===== src/rtl/uart_mem_dump_pkg.sv =====
// Shared constants for the memory-to-UART dump engine and its byte serialiser.
// Holds FSM state encodings, frame geometry and the default bit period.
// Imported by uart_tx_byte and uart_mem_dump.
package uart_mem_dump_pkg;

  localparam int UART_DATA_BITS       = 8;
  localparam int BYTES_PER_WORD       = 4;
  localparam int DEFAULT_CLKS_PER_BIT = 2604;

  // State encodings. The top-level sequencer uses IDLE/FETCH/WAIT/SEND/FIN;
  // the serialiser uses IDLE/START/DATA/STOP. SEND is the sequencer's view of
  // "a byte is somewhere in START/DATA/STOP inside the serialiser".
  localparam logic [2:0] S_IDLE  = 3'd0;
  localparam logic [2:0] S_FETCH = 3'd1;
  localparam logic [2:0] S_WAIT  = 3'd2;
  localparam logic [2:0] S_START = 3'd3;
  localparam logic [2:0] S_DATA  = 3'd4;
  localparam logic [2:0] S_STOP  = 3'd5;
  localparam logic [2:0] S_FIN   = 3'd6;
  localparam logic [2:0] S_SEND  = 3'd7;

  // Little-endian byte select from a 32-bit word.
  function automatic logic [7:0] word_byte(input logic [31:0] w, input logic [1:0] idx);
    return w[{idx, 3'b000} +: 8];
  endfunction

endpackage


===== src/rtl/uart_tx_byte.sv =====
// 8N1 UART byte serialiser: start bit, 8 data bits LSB first, one stop bit.
// A new byte is accepted in IDLE or in the last cycle of STOP, so back-to-back
// bytes are sent with no idle gap; tx is registered and idles high.
module uart_tx_byte
  import uart_mem_dump_pkg::*;
#(
  parameter int CLKS_PER_BIT = DEFAULT_CLKS_PER_BIT
) (
  input  logic       clock,
  input  logic       rst,
  input  logic       byte_valid,
  input  logic [7:0] byte_data,
  output logic       byte_ready,
  output logic       tx
);

  localparam int BW = $clog2(CLKS_PER_BIT);

  logic [2:0]    state;
  logic [BW-1:0] baud_cnt;
  logic [2:0]    bit_idx;
  logic [7:0]    shreg;
  logic          last_baud;

  assign last_baud  = (baud_cnt == BW'(CLKS_PER_BIT - 1));
  assign byte_ready = (state == S_IDLE) || ((state == S_STOP) && last_baud);

  // Frame sequencing; the baud counter only runs inside START/DATA/STOP.
  always_ff @(posedge clock) begin
    if (rst) begin
      state    <= S_IDLE;
      baud_cnt <= '0;
      bit_idx  <= '0;
      shreg    <= '0;
      tx       <= 1'b1;
    end else begin
      case (state)
        S_IDLE: begin
          baud_cnt <= '0;
          if (byte_valid) begin
            shreg <= byte_data;
            state <= S_START;
            tx    <= 1'b0;
          end
        end
        S_START: begin
          if (last_baud) begin
            baud_cnt <= '0;
            bit_idx  <= '0;
            state    <= S_DATA;
            tx       <= shreg[0];
          end else begin
            baud_cnt <= baud_cnt + BW'(1);
          end
        end
        S_DATA: begin
          if (last_baud) begin
            baud_cnt <= '0;
            if (bit_idx == 3'(UART_DATA_BITS - 1)) begin
              state <= S_STOP;
              tx    <= 1'b1;
            end else begin
              bit_idx <= bit_idx + 3'd1;
              shreg   <= {1'b0, shreg[7:1]};
              tx      <= shreg[1];
            end
          end else begin
            baud_cnt <= baud_cnt + BW'(1);
          end
        end
        S_STOP: begin
          if (last_baud) begin
            baud_cnt <= '0;
            if (byte_valid) begin
              // Chain straight into the next start bit.
              shreg <= byte_data;
              state <= S_START;
              tx    <= 1'b0;
            end else begin
              state <= S_IDLE;
            end
          end else begin
            baud_cnt <= baud_cnt + BW'(1);
          end
        end
        default: begin
          state    <= S_IDLE;
          baud_cnt <= '0;
          tx       <= 1'b1;
        end
      endcase
    end
  end

endmodule


===== src/rtl/uart_mem_dump.sv =====
// Memory-to-UART dump: reads word_cnt words from base_adr upward and sends each
// little-endian over 8N1. Word cost is 1 fetch + RD_LAT wait + 40 bit times.
// start is only honoured in IDLE; the serialiser's ready paces byte hand-off.
module uart_mem_dump
  import uart_mem_dump_pkg::*;
#(
  parameter int CLKS_PER_BIT = DEFAULT_CLKS_PER_BIT,
  parameter int ADDR_W       = 14,
  parameter int CNT_W        = 15,
  parameter int RD_LAT       = 1
) (
  input  logic              clock,
  input  logic              rst,
  input  logic              start,
  input  logic [ADDR_W-1:0] base_adr,
  input  logic [CNT_W-1:0]  word_cnt,
  output logic              mem_rd_o,
  output logic [ADDR_W-1:0] mem_adr_o,
  input  logic [31:0]       mem_dat_i,
  output logic              tx,
  output logic              busy,
  output logic              done
);

  logic [2:0]        state;
  logic [ADDR_W-1:0] addr;
  logic [CNT_W-1:0]  remaining;
  logic [31:0]       word_sr;
  logic [1:0]        byte_idx;
  logic [1:0]        lat_cnt;

  logic              last_wait;
  logic              last_byte;
  logic              byte_valid;
  logic              byte_ready;
  logic [7:0]        byte_data;

  assign last_wait = (state == S_WAIT) && (lat_cnt == 2'(RD_LAT - 1));
  assign last_byte = (byte_idx == 2'(BYTES_PER_WORD - 1));

  // Byte 0 is taken straight off the read bus in the capture cycle so its start
  // bit follows WAIT immediately; bytes 1..3 come from word_sr at each STOP end.
  assign byte_valid = last_wait || ((state == S_SEND) && !last_byte);
  assign byte_data  = last_wait ? mem_dat_i[7:0] : word_byte(word_sr, byte_idx + 2'd1);

  assign mem_rd_o  = (state == S_FETCH);
  assign mem_adr_o = addr;
  assign busy      = (state != S_IDLE) && (state != S_FIN);
  assign done      = (state == S_FIN);

  // Word/address sequencing: fetch, wait out read latency, feed four bytes.
  always_ff @(posedge clock) begin
    if (rst) begin
      state     <= S_IDLE;
      addr      <= '0;
      remaining <= '0;
      word_sr   <= '0;
      byte_idx  <= '0;
      lat_cnt   <= '0;
    end else begin
      case (state)
        S_IDLE: begin
          if (start) begin
            if (word_cnt != '0) begin
              addr      <= base_adr;
              remaining <= word_cnt;
              state     <= S_FETCH;
            end else begin
              state <= S_FIN;
            end
          end
        end
        S_FETCH: begin
          lat_cnt <= '0;
          state   <= S_WAIT;
        end
        S_WAIT: begin
          if (last_wait) begin
            word_sr  <= mem_dat_i;
            byte_idx <= '0;
            lat_cnt  <= '0;
            state    <= S_SEND;
          end else begin
            lat_cnt <= lat_cnt + 2'd1;
          end
        end
        S_SEND: begin
          // byte_ready here means the current byte is in its final stop cycle.
          if (byte_ready) begin
            if (!last_byte) begin
              byte_idx <= byte_idx + 2'd1;
            end else if (remaining > CNT_W'(1)) begin
              remaining <= remaining - CNT_W'(1);
              addr      <= addr + ADDR_W'(1);
              state     <= S_FETCH;
            end else begin
              state <= S_FIN;
            end
          end
        end
        S_FIN: begin
          state <= S_IDLE;
        end
        default: begin
          state <= S_IDLE;
        end
      endcase
    end
  end

  uart_tx_byte #(
    .CLKS_PER_BIT(CLKS_PER_BIT)
  ) u_tx (
    .clock      (clock),
    .rst        (rst),
    .byte_valid (byte_valid),
    .byte_data  (byte_data),
    .byte_ready (byte_ready),
    .tx         (tx)
  );

endmodule

===== config.mk =====
export PLATFORM = asap7
export DESIGN_NAME = uart_mem_dump
export DESIGN_NICKNAME = d
export VERILOG_FILES = /design/src/rtl/uart_mem_dump_pkg.sv /design/src/rtl/uart_tx_byte.sv /design/src/rtl/uart_mem_dump.sv
export SDC_FILE = /design/constraint.sdc
export NUM_CORES = 1
export LEC_CHECK = 0
export BUFFER_PORTS_ARGS = -buffer_cell BUFx2_ASAP7_75t_R
export CAP_MARGIN = 25
export CORE_ASPECT_RATIO = 0.8
export CORE_UTILIZATION = 40
export CORNER = BC
export DETAILED_ROUTE_END_ITERATION = 10
export GPL_TIMING_DRIVEN = 0
export PLACE_DENSITY_LB_ADDON = 0.3
export SETUP_SLACK_MARGIN = 50.0
export SKIP_LAST_GASP = 1
export SLEW_MARGIN = 20
export SYNTH_ARGS = -nofsm -noshare
export SYNTH_HDL_FRONTEND = slang
export SYNTH_SLANG_ARGS = --single-unit

===== constraint.sdc =====
# times in ps, capacitances in fF
create_clock -name clock -period 260 [get_ports clock]
set_input_delay 13 -clock clock [delete_from_list [all_inputs] [get_ports clock]]
set_output_delay 13 -clock clock [all_outputs]
set_load 2 [all_outputs]

==> run summary, run 1 <==
Area Growth Syn to Fin: 29.7%
Most common cell in the netlist: DFFHQNx1
Vias in the first global route: 6924
Core outline area: 197 sq um
Post-synth top cells: DFFHQNx1, NAND2x1, OA211x2
CTS buffer count: 9
Internal cell power: 0.00199 W
Setup WS pre-CTS: 15.2 ps
Wire per inst: 2.20 microns
Clock Skew: 4.80 ps
RSZ-0062 raised after global routing: true
First-pass GRT wire length: 3340 microns
Top-area cell type share of the netlist area: 0.342
Crit end category: flop
Worst hold path type: primary input to flop
Max-Cap Viols: 0
Die Height: 14.7 microns
Synthesized instance count: 654
Die area: 264 sq um
Critical path class: flop to flop
Max clock buf depth: 2
Clock transition at path regs: 23 ps
Overflow after GRT: 0
Die width: 17.9 microns
FF-to-FF path depth: 8
Pwr Density: 29600 mW/mm^2
WL final: 2170 microns
FP Rows: 46
Largest net degree at the start of global routing: 16
Ys Warns: 1
Worst setup path startpoint: u_tx.baud_cnt[6]
Port Buffers: 81
Final HPWL DP: 1480 microns
Fin cells: 984
Worst setup path endpoint: remaining[6]
Syn_area_per_cell: 0.124 sq um
Seq/Total Area, Yosys: 0.342
Fin Setup TNS: 0 ps
Later-pin clock latency in the skew report: 51 ps
Synth Cell Area: 81.1 sq um
Worst hold start: mem_dat_i[3]
DRC: 0
Initial DRT Pass Iterations: 4
Synth async-reset ratio: 0
XOR/XNOR share of the synthesized area: 0.0119
Combinational share of power: 0.539
Compound-Gate Fraction of Synth Area: 0.275
Main combinational cell family by area after synthesis: simple AND/OR/NAND/NOR gates
Number of max-slew violations in the final report: 0
Synth area leader: DFFHQNx1
# placed instances: 827
Total track usage: 0.0983
Final WS setup: 35.9 ps
Adder-cell area share of the yosys netlist: 0
Register share of total power: 0.325
Post-DRT Antenna Nets: 0
Reg2reg end: remaining[6]
Sink Count: 95
Top post-synthesis cells by area: DFFHQNx1, OA211x2, NAND2x1, OR3x1, OA21x2
Crit-path max FO: 5
NetSw: 0.00112 W
N_diodes: 0
Worst r2r src: u_tx.baud_cnt[6]
Crit path DAT: 273 ps
# IOs: 82
Routability congestion estimate: 0.558
Synth Net Count: 718
Worst Setup Start Kind: flop
Pleak: 71.9 nW
Final critical-path share of the clock period: 0.862
Slew headroom: 0.833
Run status: finished clean
CTS root buffer: BUFx4
H-tree Lvls: 3
Crit path time final: 224 ps
Vias: 7400
Max Fclk: 4460 MHz
Vias per cell: 7.52
CP Data Required Time: 309 ps
Iter 0 DRT Violations: 185
Hold Vio Cnt, Final: 0
Synth unique cells: 35
Clk pwr share: 0.137
R2R setup slack: 36 ps
Ys flop type: DFFHQNx1
Layout Nets: 951
Final setup violating endpoints: 0
Simple-gate share of the synthesized area: 0.289
Initial Util: 0.411
Synth Register Bits: 95
Maximum vdd ir drop: 9.16 mV
Switch share: 0.361
CTS tree: done
Share of cells above drive strength 1: 0.515
Worst slew pin tran: 53.4 ps
-- cell usage in the layout (no fill, tap or decap), drive strengths merged --
| cell | n |
|---|---|
| BUF | 287 |
| DFFHQN | 95 |
| NAND2 | 60 |
| INV | 58 |
| OA211 | 57 |
| OR3 | 53 |
| NOR2 | 43 |
| OA21 | 37 |
| AND3 | 30 |
| AND2 | 25 |
| AO32 | 23 |
| AO21 | 21 |
| OR4 | 16 |
| AOI21 | 15 |
| OR2 | 13 |
| AOI211 | 10 |
| AND4 | 10 |
| OAI21 | 8 |
| AOI221 | 7 |
| OR5 | 4 |
| AO22 | 4 |
| XNOR2 | 4 |
| AND5 | 4 |
| AO221 | 2 |
| XOR2 | 2 |
| NOR3 | 1 |
| AO31 | 1 |
| AO33 | 1 |
| AO211 | 1 |
-- through the flow --
stage                     total power [W]   util  hold WS, ps  instance area (sq um)
after detailed placement          0.00247  0.457         31.6                   90.2
final                             0.00311  0.533         1.94                    105
after CTS                         0.00302  0.523        0.240                    103
after floorplan                   0.00224      -         18.6                   81.6
after global routing              0.00320  0.533      0.00112                    105
after global placement            0.00245  0.457         32.0                   90.2
-- layer usage --
metal / up-vias / routed length [microns] / global-route usage
M1: 2811 / - / -
M2: 3970 / 843 / 0.234
M3: 538 / 1020 / 0.194
M4: 81 / 235 / 0.0245
M5: 0 / 71 / 0.0236
M6: 0 / 0 / 0
M7: - / 0 / 0
-- power groups by stage --
stage,combinational [W],sequential [W],clock (W)
after floorplan,0.00122,0.00101,0
after global placement,0.00142,0.00104,0
after detailed placement,0.00143,0.00104,0
after CTS,0.00159,0.00101,0.000430
after global routing,0.00173,0.00102,0.000444
final,0.00168,0.00101,0.000426
-- final cells by class --
cell class                 count  area (sq um)
fill                         971          92.0
multi-input combinational    452          47.3
sequential                    95          27.8
timing repair buffer         222          17.4
buffer                        51          5.06
tap                           92          2.68
inverter                      56          2.57
clock buffer                  14          2.17
clock inverter                 2         0.175
-- what timing repair did --
| action | in CTS | in global routing |
|---|---|---|
| pin swaps | 16 | 26 |
| endpoints found under the setup margin | 73 | 68 |
| setup buffers | 39 | 8 |
| hold endpoints to repair | 60 | 4 |
| hold buffers | 88 | 4 |
| gates resized for setup | 27 | 28 |
| cloned | 0 | 2 |
-- how the worst min path moves through the flow --
stage / end / slack, ps / depth (start not counted)
after detailed placement: word_sr[4] / 32 / 2
after CTS: word_sr[4] / 0.2 / 4
final: word_sr[3] / 2 / 4
after floorplan: word_sr[0] / 19 / 1
after global routing: word_sr[2] / 0.001 / 4
after global placement: word_sr[2] / 32 / 2
-- state kept, by name, indices dropped and copies added (netlist names), 3 cells and up --
register       flops
word_sr           32
u_tx.bit_idx       3
state              3
u_tx.baud_cnt     12
remaining         15
mem_adr_o         14
u_tx.shreg         8
u_tx.state         3
-- worst max-delay path: stages (launching register included) --
cell      delay [ps]
DFFHQNx1          46
INVx1             11
OR4x1             29
OR4x1             32
AO21x2            31
BUFx6f            17
BUFx4f            14
OR3x1             19
AO32x1            21
-- logic make-up (layout without fill, tap and decap cells) --
group	count (synthesis)	count (layout)
AO/OA/AOI/OAI	187	187
XOR/XNOR	6	6
buffers and inverters	107	345
flip-flops	95	95
AND/OR/NAND/NOR	259	259
No activity file was read; power rests on OpenSTA's default activity.
==> inputs of run 2 (changes only) <==
- BUFFER_PORTS_ARGS: -buffer_cell BUFx2_ASAP7_75t_R -> -buffer_cell BUFx3_ASAP7_75t_R
- HOLD_SLACK_MARGIN: unset -> 10.0
- SETUP_SLACK_MARGIN: 50.0 -> 30.0
==> run 2 against run 1 <==
  * Sequential share of layout area decreased by 0.57 points
  * Design area increased by 2.0%
  * Critical path depth unchanged
  * Via count increased by 0.82%
  * Die area unchanged
  * Non-clock buffer count increased by 36
  * Utilization increased by 1.1 points
  * Sequential power about the same
  * Register-to-register slack got worse by 2 ps
  * Largest cell class unchanged
==> run summary, run 2 (same netlist as run 1, synthesis figures left out) <==
Slew headroom: 0.815 (was 0.833)
Combinational share of power: 0.531 (was 0.539)
Worst hold path type: primary input to flop (unchanged)
Crit path DAT: 269 ps (was 273 ps)
Critical path class: flop to flop (unchanged)
WL final: 2160 microns (was 2170 microns)
Global-route track usage on M4: 0.0278 (was 0.0245)
Sink Count: 95 (unchanged)
Maximum vdd ir drop: 8.63 mV (was 9.16 mV)
Area Growth Syn to Fin: 32.3% (was 29.7%)
Overflow after GRT: 0 (unchanged)
Run status: finished clean (unchanged)
Fin Setup TNS: 0 ps (unchanged)
Crit end category: flop (unchanged)
Worst setup path startpoint: state[1] (was u_tx.baud_cnt[6])
FF-to-FF path depth: 8 (unchanged)
Commonest non-fill, non-tap cell in the layout: BUFx2 (unchanged)
Die area: 264 sq um (unchanged)
Die Height: 14.7 microns (unchanged)
Reg2reg end: word_sr[15] (was remaining[6])
Switch share: 0.360 (was 0.361)
Crit-path most repeated cell: BUFx2 (was OR4x1)
Register share of total power: 0.328 (was 0.325)
Initial DRT Pass Iterations: 4 (unchanged)
Crit-path max FO: 10 (was 5)
Final setup violating endpoints: 0 (unchanged)
Max clock buf depth: 2 (unchanged)
Area of the multi-input gates: 47.0 sq um (was 47.3 sq um)
Pwr Density: 28600 mW/mm^2 (was 29600 mW/mm^2)
M2 Wirelength: 800 microns (was 843 microns)
Biggest register: word_sr (unchanged)
FP Rows: 46 (unchanged)
Wire per inst: 2.11 microns (was 2.20 microns)
M3 Use GR: 0.197 (was 0.194)
Clock transition at path regs: 23 ps (about the same)
Max reg flops: 32 (unchanged)
Worst setup path endpoint: word_sr[15] (was remaining[6])
Number of max-slew violations in the final report: 0 (unchanged)
Hold Vio Cnt, Final: 0 (unchanged)
Clock Skew: 3.55 ps (was 4.80 ps)
Final-layout fill cell count: 976 (was 971)
# IOs: 82 (unchanged)
Highest-delay cell along the critical path: DFFHQNx1 (unchanged)
First-pass GRT wire length: 3360 microns (was 3340 microns)
M3 wire len: 1040 microns (was 1020 microns)
Register area: 27.8 sq um (about the same)
NetSw: 0.00110 W (was 0.00112 W)
Crit path time final: 226 ps (was 224 ps)
CTS root buffer: BUFx4 (unchanged)
Vias in the first global route: 7055 (was 6924)
Worst Setup Start Kind: flop (unchanged)
Vias: 7461 (was 7400)
Max-Cap Viols: 0 (unchanged)
Routability congestion estimate: 0.548 (was 0.558)
CTS buffer count: 9 (unchanged)
Vias per cell: 7.31 (was 7.52)
M4 wire length: 251 microns (was 235 microns)
Max Fclk: 4420 MHz (was 4460 MHz)
CTS tree: done (unchanged)
Largest stage delay on the critical path: 48 ps (was 46 ps)
Pleak: 71.5 nW (was 71.9 nW)
Initial Util: 0.411 (unchanged)
Global route hottest layer: M2 (unchanged)
Layout Nets: 987 (was 951)
Core outline area: 197 sq um (unchanged)
Critical Path, Cell by Cell: BUFx3 -> OR4x1 -> BUFx2 -> BUFx2 -> BUFx3 -> NAND2x1 -> OA211x2 -> BUFx2 (was INVx1 -> OR4x1 -> OR4x1 -> AO21x2 -> BUFx6f -> BUFx4f -> OR3x1 -> AO32x1)
Setup WS pre-CTS: 11.5 ps (was 15.2 ps)
Largest net degree at the start of global routing: 16 (unchanged)
H-tree Lvls: 3 (unchanged)
Post-DRT Antenna Nets: 0 (unchanged)
Final HPWL DP: 1490 microns (was 1480 microns)
N_diodes: 0 (unchanged)
CP delay by family, top: buffers and inverters (was simple AND/OR/NAND/NOR gates)
Worst slew pin tran: 59.1 ps (was 53.4 ps)
Port Buffers: 81 (unchanged)
Total track usage: 0.0989 (was 0.0983)
DRC: 0 (unchanged)
CP bufs+invs: 5 (was 3)
Most frequent cells in the layout: BUFx2, BUFx3, DFFHQNx1 (was BUFx2, DFFHQNx1, NAND2x1)
Internal cell power: 0.00196 W (was 0.00199 W)
Later-pin clock latency in the skew report: 50 ps (was 51 ps)
Clk pwr share: 0.141 (was 0.137)
RSZ-0062 raised after global routing: false (was true)
Final critical-path share of the clock period: 0.871 (was 0.862)
M2 usage: 0.231 (was 0.234)
Die width: 17.9 microns (unchanged)
Final WS setup: 33.7 ps (was 35.9 ps)
R2R setup slack: 34 ps (was 36 ps)
CP Data Required Time: 303 ps (was 309 ps)
Share of cells above drive strength 1: 0.523 (was 0.515)
Iter 0 DRT Violations: 164 (was 185)
Worst r2r src: state[1] (was u_tx.baud_cnt[6])
Critical path depth: 8 (unchanged)
==> run 2: layout make-up <==
type / count / area share
multi-input cells: 452 / 0.438
flip-flops and latches: 95 / 0.259
repair buffers: 258 / 0.190
plain buffers: 51 / 0.0427
well taps: 92 / 0.0250
inverters: 56 / 0.0235
clock buffers: 14 / 0.0211
clock inverters: 2 / 0.00136
==> run 2: how the worst min path moves through the flow <==
stage | start | end | slack, ps | cells past startpoint
floorplan | mem_dat_i[0] | word_sr[0] | 19 | 1
global placement | mem_dat_i[5] | word_sr[5] | 30 | 2
detailed placement | mem_dat_i[4] | word_sr[4] | 30 | 2
CTS | mem_dat_i[5] | word_sr[5] | 10 | 5
global route | mem_dat_i[3] | word_sr[3] | 10 | 5
finish | mem_dat_i[7] | u_tx.shreg[7] | 12 | 6
==> run 2: worst reg2reg max path: stages (launching register included) <==
cell,delay (ps)
DFFHQNx1,48
BUFx3,19
OR4x1,25
BUFx2,22
BUFx2,28
BUFx3,29
NAND2x1,14
OA211x2,22
BUFx2,13
==> run 2: repair_timing <==
action | in CTS | in global routing
gates resized for setup | 9 | 14
hold endpoints to repair | 71 | 4
hold buffers | 149 | 4
setup buffers | 11 | 13
endpoints found under the setup margin | 40 | 52
pin swaps | 1 | 9
==> run 2: through the flow <==
stage	utilization	instances	total power, W	area [sq um]	hold WS [ps]
CTS	0.534	1003	0.00300	105	10.0
floorplan	-	654	0.00222	81.1	18.6
global placement	0.461	827	0.00245	90.9	30.5
global route	0.544	1020	0.00315	107	10.1
detailed placement	0.461	827	0.00246	90.9	30.2
finish	0.544	1020	0.00307	107	11.7
==> run 2: metal layers <==
metal,up-vias,share of wire
M1,2883,-
M2,3990,0.37
M3,510,0.48
M4,78,0.12
M5,0,0.028
M6,0,0
M7,-,0
==> run 2: power by group through the flow <==
stage / Combinational, W / Sequential (W) / Clock [W]
floorplan: 0.00120 / 0.00101 / 0
global placement: 0.00142 / 0.00103 / 0
detailed placement: 0.00143 / 0.00103 / 0
CTS: 0.00156 / 0.000998 / 0.000437
global route: 0.00169 / 0.00101 / 0.000452
finish: 0.00163 / 0.00100 / 0.000434
==> inputs of run 3 (changes only) <==
- CORE_ASPECT_RATIO: 0.8 -> 1.2
- SYNTH_HIERARCHICAL: unset -> 1
- SYNTH_MINIMUM_KEEP_SIZE: unset -> 0
==> run 3 against run 2 <==
  * The flow now finishes with violations (negative setup slack)
  * Sequential power down 5%
  * First-iteration DRC count up 15%
  * Largest cell class unchanged
  * Clock skew up 0.89 ps
  * Synthesized cell count down 1.1%
==> run summary, run 3 <==
Synth area leader: DFFHQNx1 (unchanged)
Die area: 264 sq um (about the same)
Synth Register Bits: 95 (unchanged)
DRC: 0 (unchanged)
Vias per cell: 6.89 (was 7.31)
# IOs: 82 (unchanged)
RSZ-0062 raised after global routing: true (was false)
Synth async-reset ratio: 0 (unchanged)
Maximum vdd ir drop: 6.66 mV (was 8.63 mV)
Max Fclk: 3510 MHz (was 4420 MHz)
Max-Cap Viols: 0 (unchanged)
Crit path time final: 285 ps (was 226 ps)
First-pass GRT wire length: 3390 microns (was 3360 microns)
Syn_area_per_cell: 0.125 sq um (was 0.124 sq um)
Vias in the first global route: 7188 (was 7055)
CTS buffer count: 9 (unchanged)
Final WS setup: -24.8 ps (was 33.7 ps)
Most common cell in the netlist: DFFHQNx1 (unchanged)
Seq/Total Area, Yosys: 0.342 (about the same)
H-tree Lvls: 3 (unchanged)
Final critical-path share of the clock period: 1.10 (was 0.871)
Ys flop type: DFFHQNx1 (unchanged)
Core outline area: 199 sq um (was 197 sq um)
Number of max-slew violations in the final report: 0 (unchanged)
Fin Setup TNS: -841 ps (was 0 ps)
FP Rows: 57 (was 46)
Overflow after GRT: 0 (unchanged)
Failing checks: negative setup slack
N_diodes: 0 (unchanged)
Final-layout fill cell count: 938 (was 976)
Max clock buf depth: 2 (unchanged)
Worst hold path type: primary input to flop (unchanged)
Hold path depth: 5 (was 6)
Die Height: 17.6 microns (was 14.7 microns)
Largest net degree at the start of global routing: 19 (was 16)
CTS root buffer: BUFx4 (unchanged)
Worst Setup Start Kind: flop (unchanged)
Final setup violating endpoints: 64 (was 0)
Die width: 15.0 microns (was 17.9 microns)
FF-to-FF path depth: 15 (was 8)
Post-DRT Antenna Nets: 0 (unchanged)
Sink Count: 95 (unchanged)
Largest stage delay on the critical path: 43 ps (was 48 ps)
Pleak: 78.8 nW (was 71.5 nW)
Highest-delay cell along the critical path: DFFHQNx1 (unchanged)
Total track usage: 0.0991 (was 0.0989)
Top-area cell type share of the netlist area: 0.342 (about the same)
Later-pin clock latency in the skew report: 52 ps (was 50 ps)
Utilization after layout: 0.572 (was 0.544)
Slew headroom: 0.827 (was 0.815)
Share of cells above drive strength 1: 0.545 (was 0.523)
CTS tree: done (unchanged)
Clock Skew: 4.44 ps (was 3.55 ps)
Layout Nets: 1008 (was 987)
Routability congestion estimate: 0.572 (was 0.548)
Initial Util: 0.406 (was 0.411)
Synthesized instance count: 647 (was 654)
Area Growth Syn to Fin: 40.9% (was 32.3%)
Crit-path max FO: 9 (was 10)
Final HPWL DP: 1430 microns (was 1490 microns)
CP Data Required Time: 298 ps (was 303 ps)
Synth Cell Area: 81.0 sq um (was 81.1 sq um)
Iter 0 DRT Violations: 188 (was 164)
Synth Net Count: 711 (was 718)
Wire per inst: 2.02 microns (was 2.11 microns)
Hold Vio Cnt, Final: 0 (unchanged)
Initial DRT Pass Iterations: 4 (unchanged)
Pwr Density: 26200 mW/mm^2 (was 28600 mW/mm^2)
Critical path class: flop to flop (unchanged)
Ys Warns: 33 (was 1)
Most frequent cells in the layout: BUFx2, BUFx3, DFFHQNx1 (unchanged)
Vias: 7325 (was 7461)
Crit path DAT: 323 ps (was 269 ps)
Crit end category: flop (unchanged)
Clock transition at path regs: 24 ps (was 23 ps)
Biggest register: word_sr (unchanged)
Worst slew pin tran: 55.5 ps (was 59.1 ps)
Design Power: 0.00299 W (was 0.00307 W)
Port Buffers: 81 (unchanged)
Commonest non-fill, non-tap cell in the layout: BUFx2 (unchanged)
WL final: 2150 microns (was 2160 microns)
Critical Path, Cell by Cell: INVx1 -> OR4x2 -> OR3x1 -> BUFx3 -> OAI21x1 -> AND2x2 -> OR3x1 -> OA21x2 -> OAI21x1 -> BUFx6f -> NAND2x1 -> OA21x2 -> NAND2x1 -> OA21x2 -> AOI211x1 (was BUFx3 -> OR4x1 -> BUFx2 -> BUFx2 -> BUFx3 -> NAND2x1 -> OA211x2 -> BUFx2)
Post-synth top cells: DFFHQNx1, NAND2x1, INVx1 (was DFFHQNx1, NAND2x1, OA211x2)
Top post-synthesis cells by area: DFFHQNx1, NAND2x1, OA211x2, OA21x2, AO21x1 (was DFFHQNx1, OA211x2, NAND2x1, OR3x1, OA21x2)
Max reg flops: 32 (unchanged)
Crit-path most repeated cell: OA21x2 (was BUFx2)
Synth unique cells: 43 (was 35)
Run status: finished, violations left (was finished clean)
==> run 3: cell types whose count changed after synthesis, sizes merged, moves of 4 or more <==
| cell | previous run | this run |
|---|---|---|
| OR3 | 53 | 17 |
| AO21 | 21 | 43 |
| OAI21 | 8 | 29 |
| OA211 | 57 | 44 |
| NOR2 | 43 | 33 |
| OR2 | 13 | 21 |
| NAND2 | 60 | 67 |
| OA222 | 0 | 7 |
| AO32 | 23 | 17 |
| AOI221 | 7 | 1 |
| BUF | 51 | 46 |
| NOR3 | 1 | 5 |
==> run 3: kinds of logic after synthesis <==
family / after synthesis / share of synthesized area
AO/OA/AOI/OAI: 212 / 0.302
AND/OR/NAND/NOR: 230 / 0.268
buffers and inverters: 103 / 0.0742
flip-flops: 95 / 0.342
XOR/XNOR: 7 / 0.0140
==> run 3: final cells by class <==
| class | count | area, sq um | share of cell area |
|---|---|---|---|
| plain buffers | 46 | 5.18 | 0.0454 |
| clock buffers | 9 | 0.919 | 0.00805 |
| clock inverters | 7 | 1.57 | 0.0138 |
| inverters | 57 | 2.49 | 0.0219 |
| multi-input cells | 450 | 48.6 | 0.426 |
| flip-flops and latches | 95 | 27.7 | 0.243 |
| well taps | 114 | 3.32 | 0.0291 |
| repair buffers | 285 | 24.3 | 0.213 |
==> run 3: layer usage <==
layer | vias up | GRT usage | wire length [microns]
M1 | 2904 | - | -
M5 | 0 | 0.0297 | 57
M3 | 374 | 0.226 | 1160
M2 | 3991 | 0.204 | 792
M6 | 0 | 0 | 0
M7 | - | 0 | 0
M4 | 56 | 0.0167 | 138
==> run 3: what timing repair did <==
action	CTS	global route
cloned	10	2
hold endpoints to repair	80	0
setup buffers	30	8
resized for setup	49	26
setup endpoints to repair	77	76
pin swaps	23	19
hold buffers	155	0
==> run 3: critical path, delay by kind of cell (launching register included) <==
| family | cells | cell delay, ps |
|---|---|---|
| AOI/OAI and AO/OA | 6 | 83 |
| buffers and inverters | 3 | 43 |
| and+or+nand+nor | 6 | 100 |
| DFF | 1 | 43 |
==> run 3: path summary, 6_finish.rpt <==
check                                 startpoint         endpoint  slack [ps]
worst max-delay path            u_tx/baud_cnt[4]    u_tx/shreg[2]         -25
worst min-delay path                 base_adr[8]     mem_adr_o[8]          13
worst max register to register  u_tx/baud_cnt[4]    u_tx/shreg[2]         -25
worst min register to register   u_tx/bit_idx[2]  u_tx/bit_idx[2]          43
==> run 3: power breakdown <==
| group | internal (W) | switching (W) | total [W] |
|---|---|---|---|
| logic | 0.000947 | 0.000755 | 0.00170 |
| clock network | 0.000108 | 0.000229 | 0.000337 |
| registers | 0.000825 | 0.000127 | 0.000951 |
==> run 3: per-stage QoR <==
step           hold WS (ps)  area (sq um)  setup slack, ps  cells
4_1_cts                10.2           112            -22.8   1053
3_3_place_gp           31.0          92.4            -58.2    842
2_1_floorplan          18.1          82.0            -37.5    647
6_report               12.7           114            -24.8   1063
3_5_place_dp           30.9          92.4            -61.8    842
5_1_grt                9.83           114            -34.9   1063
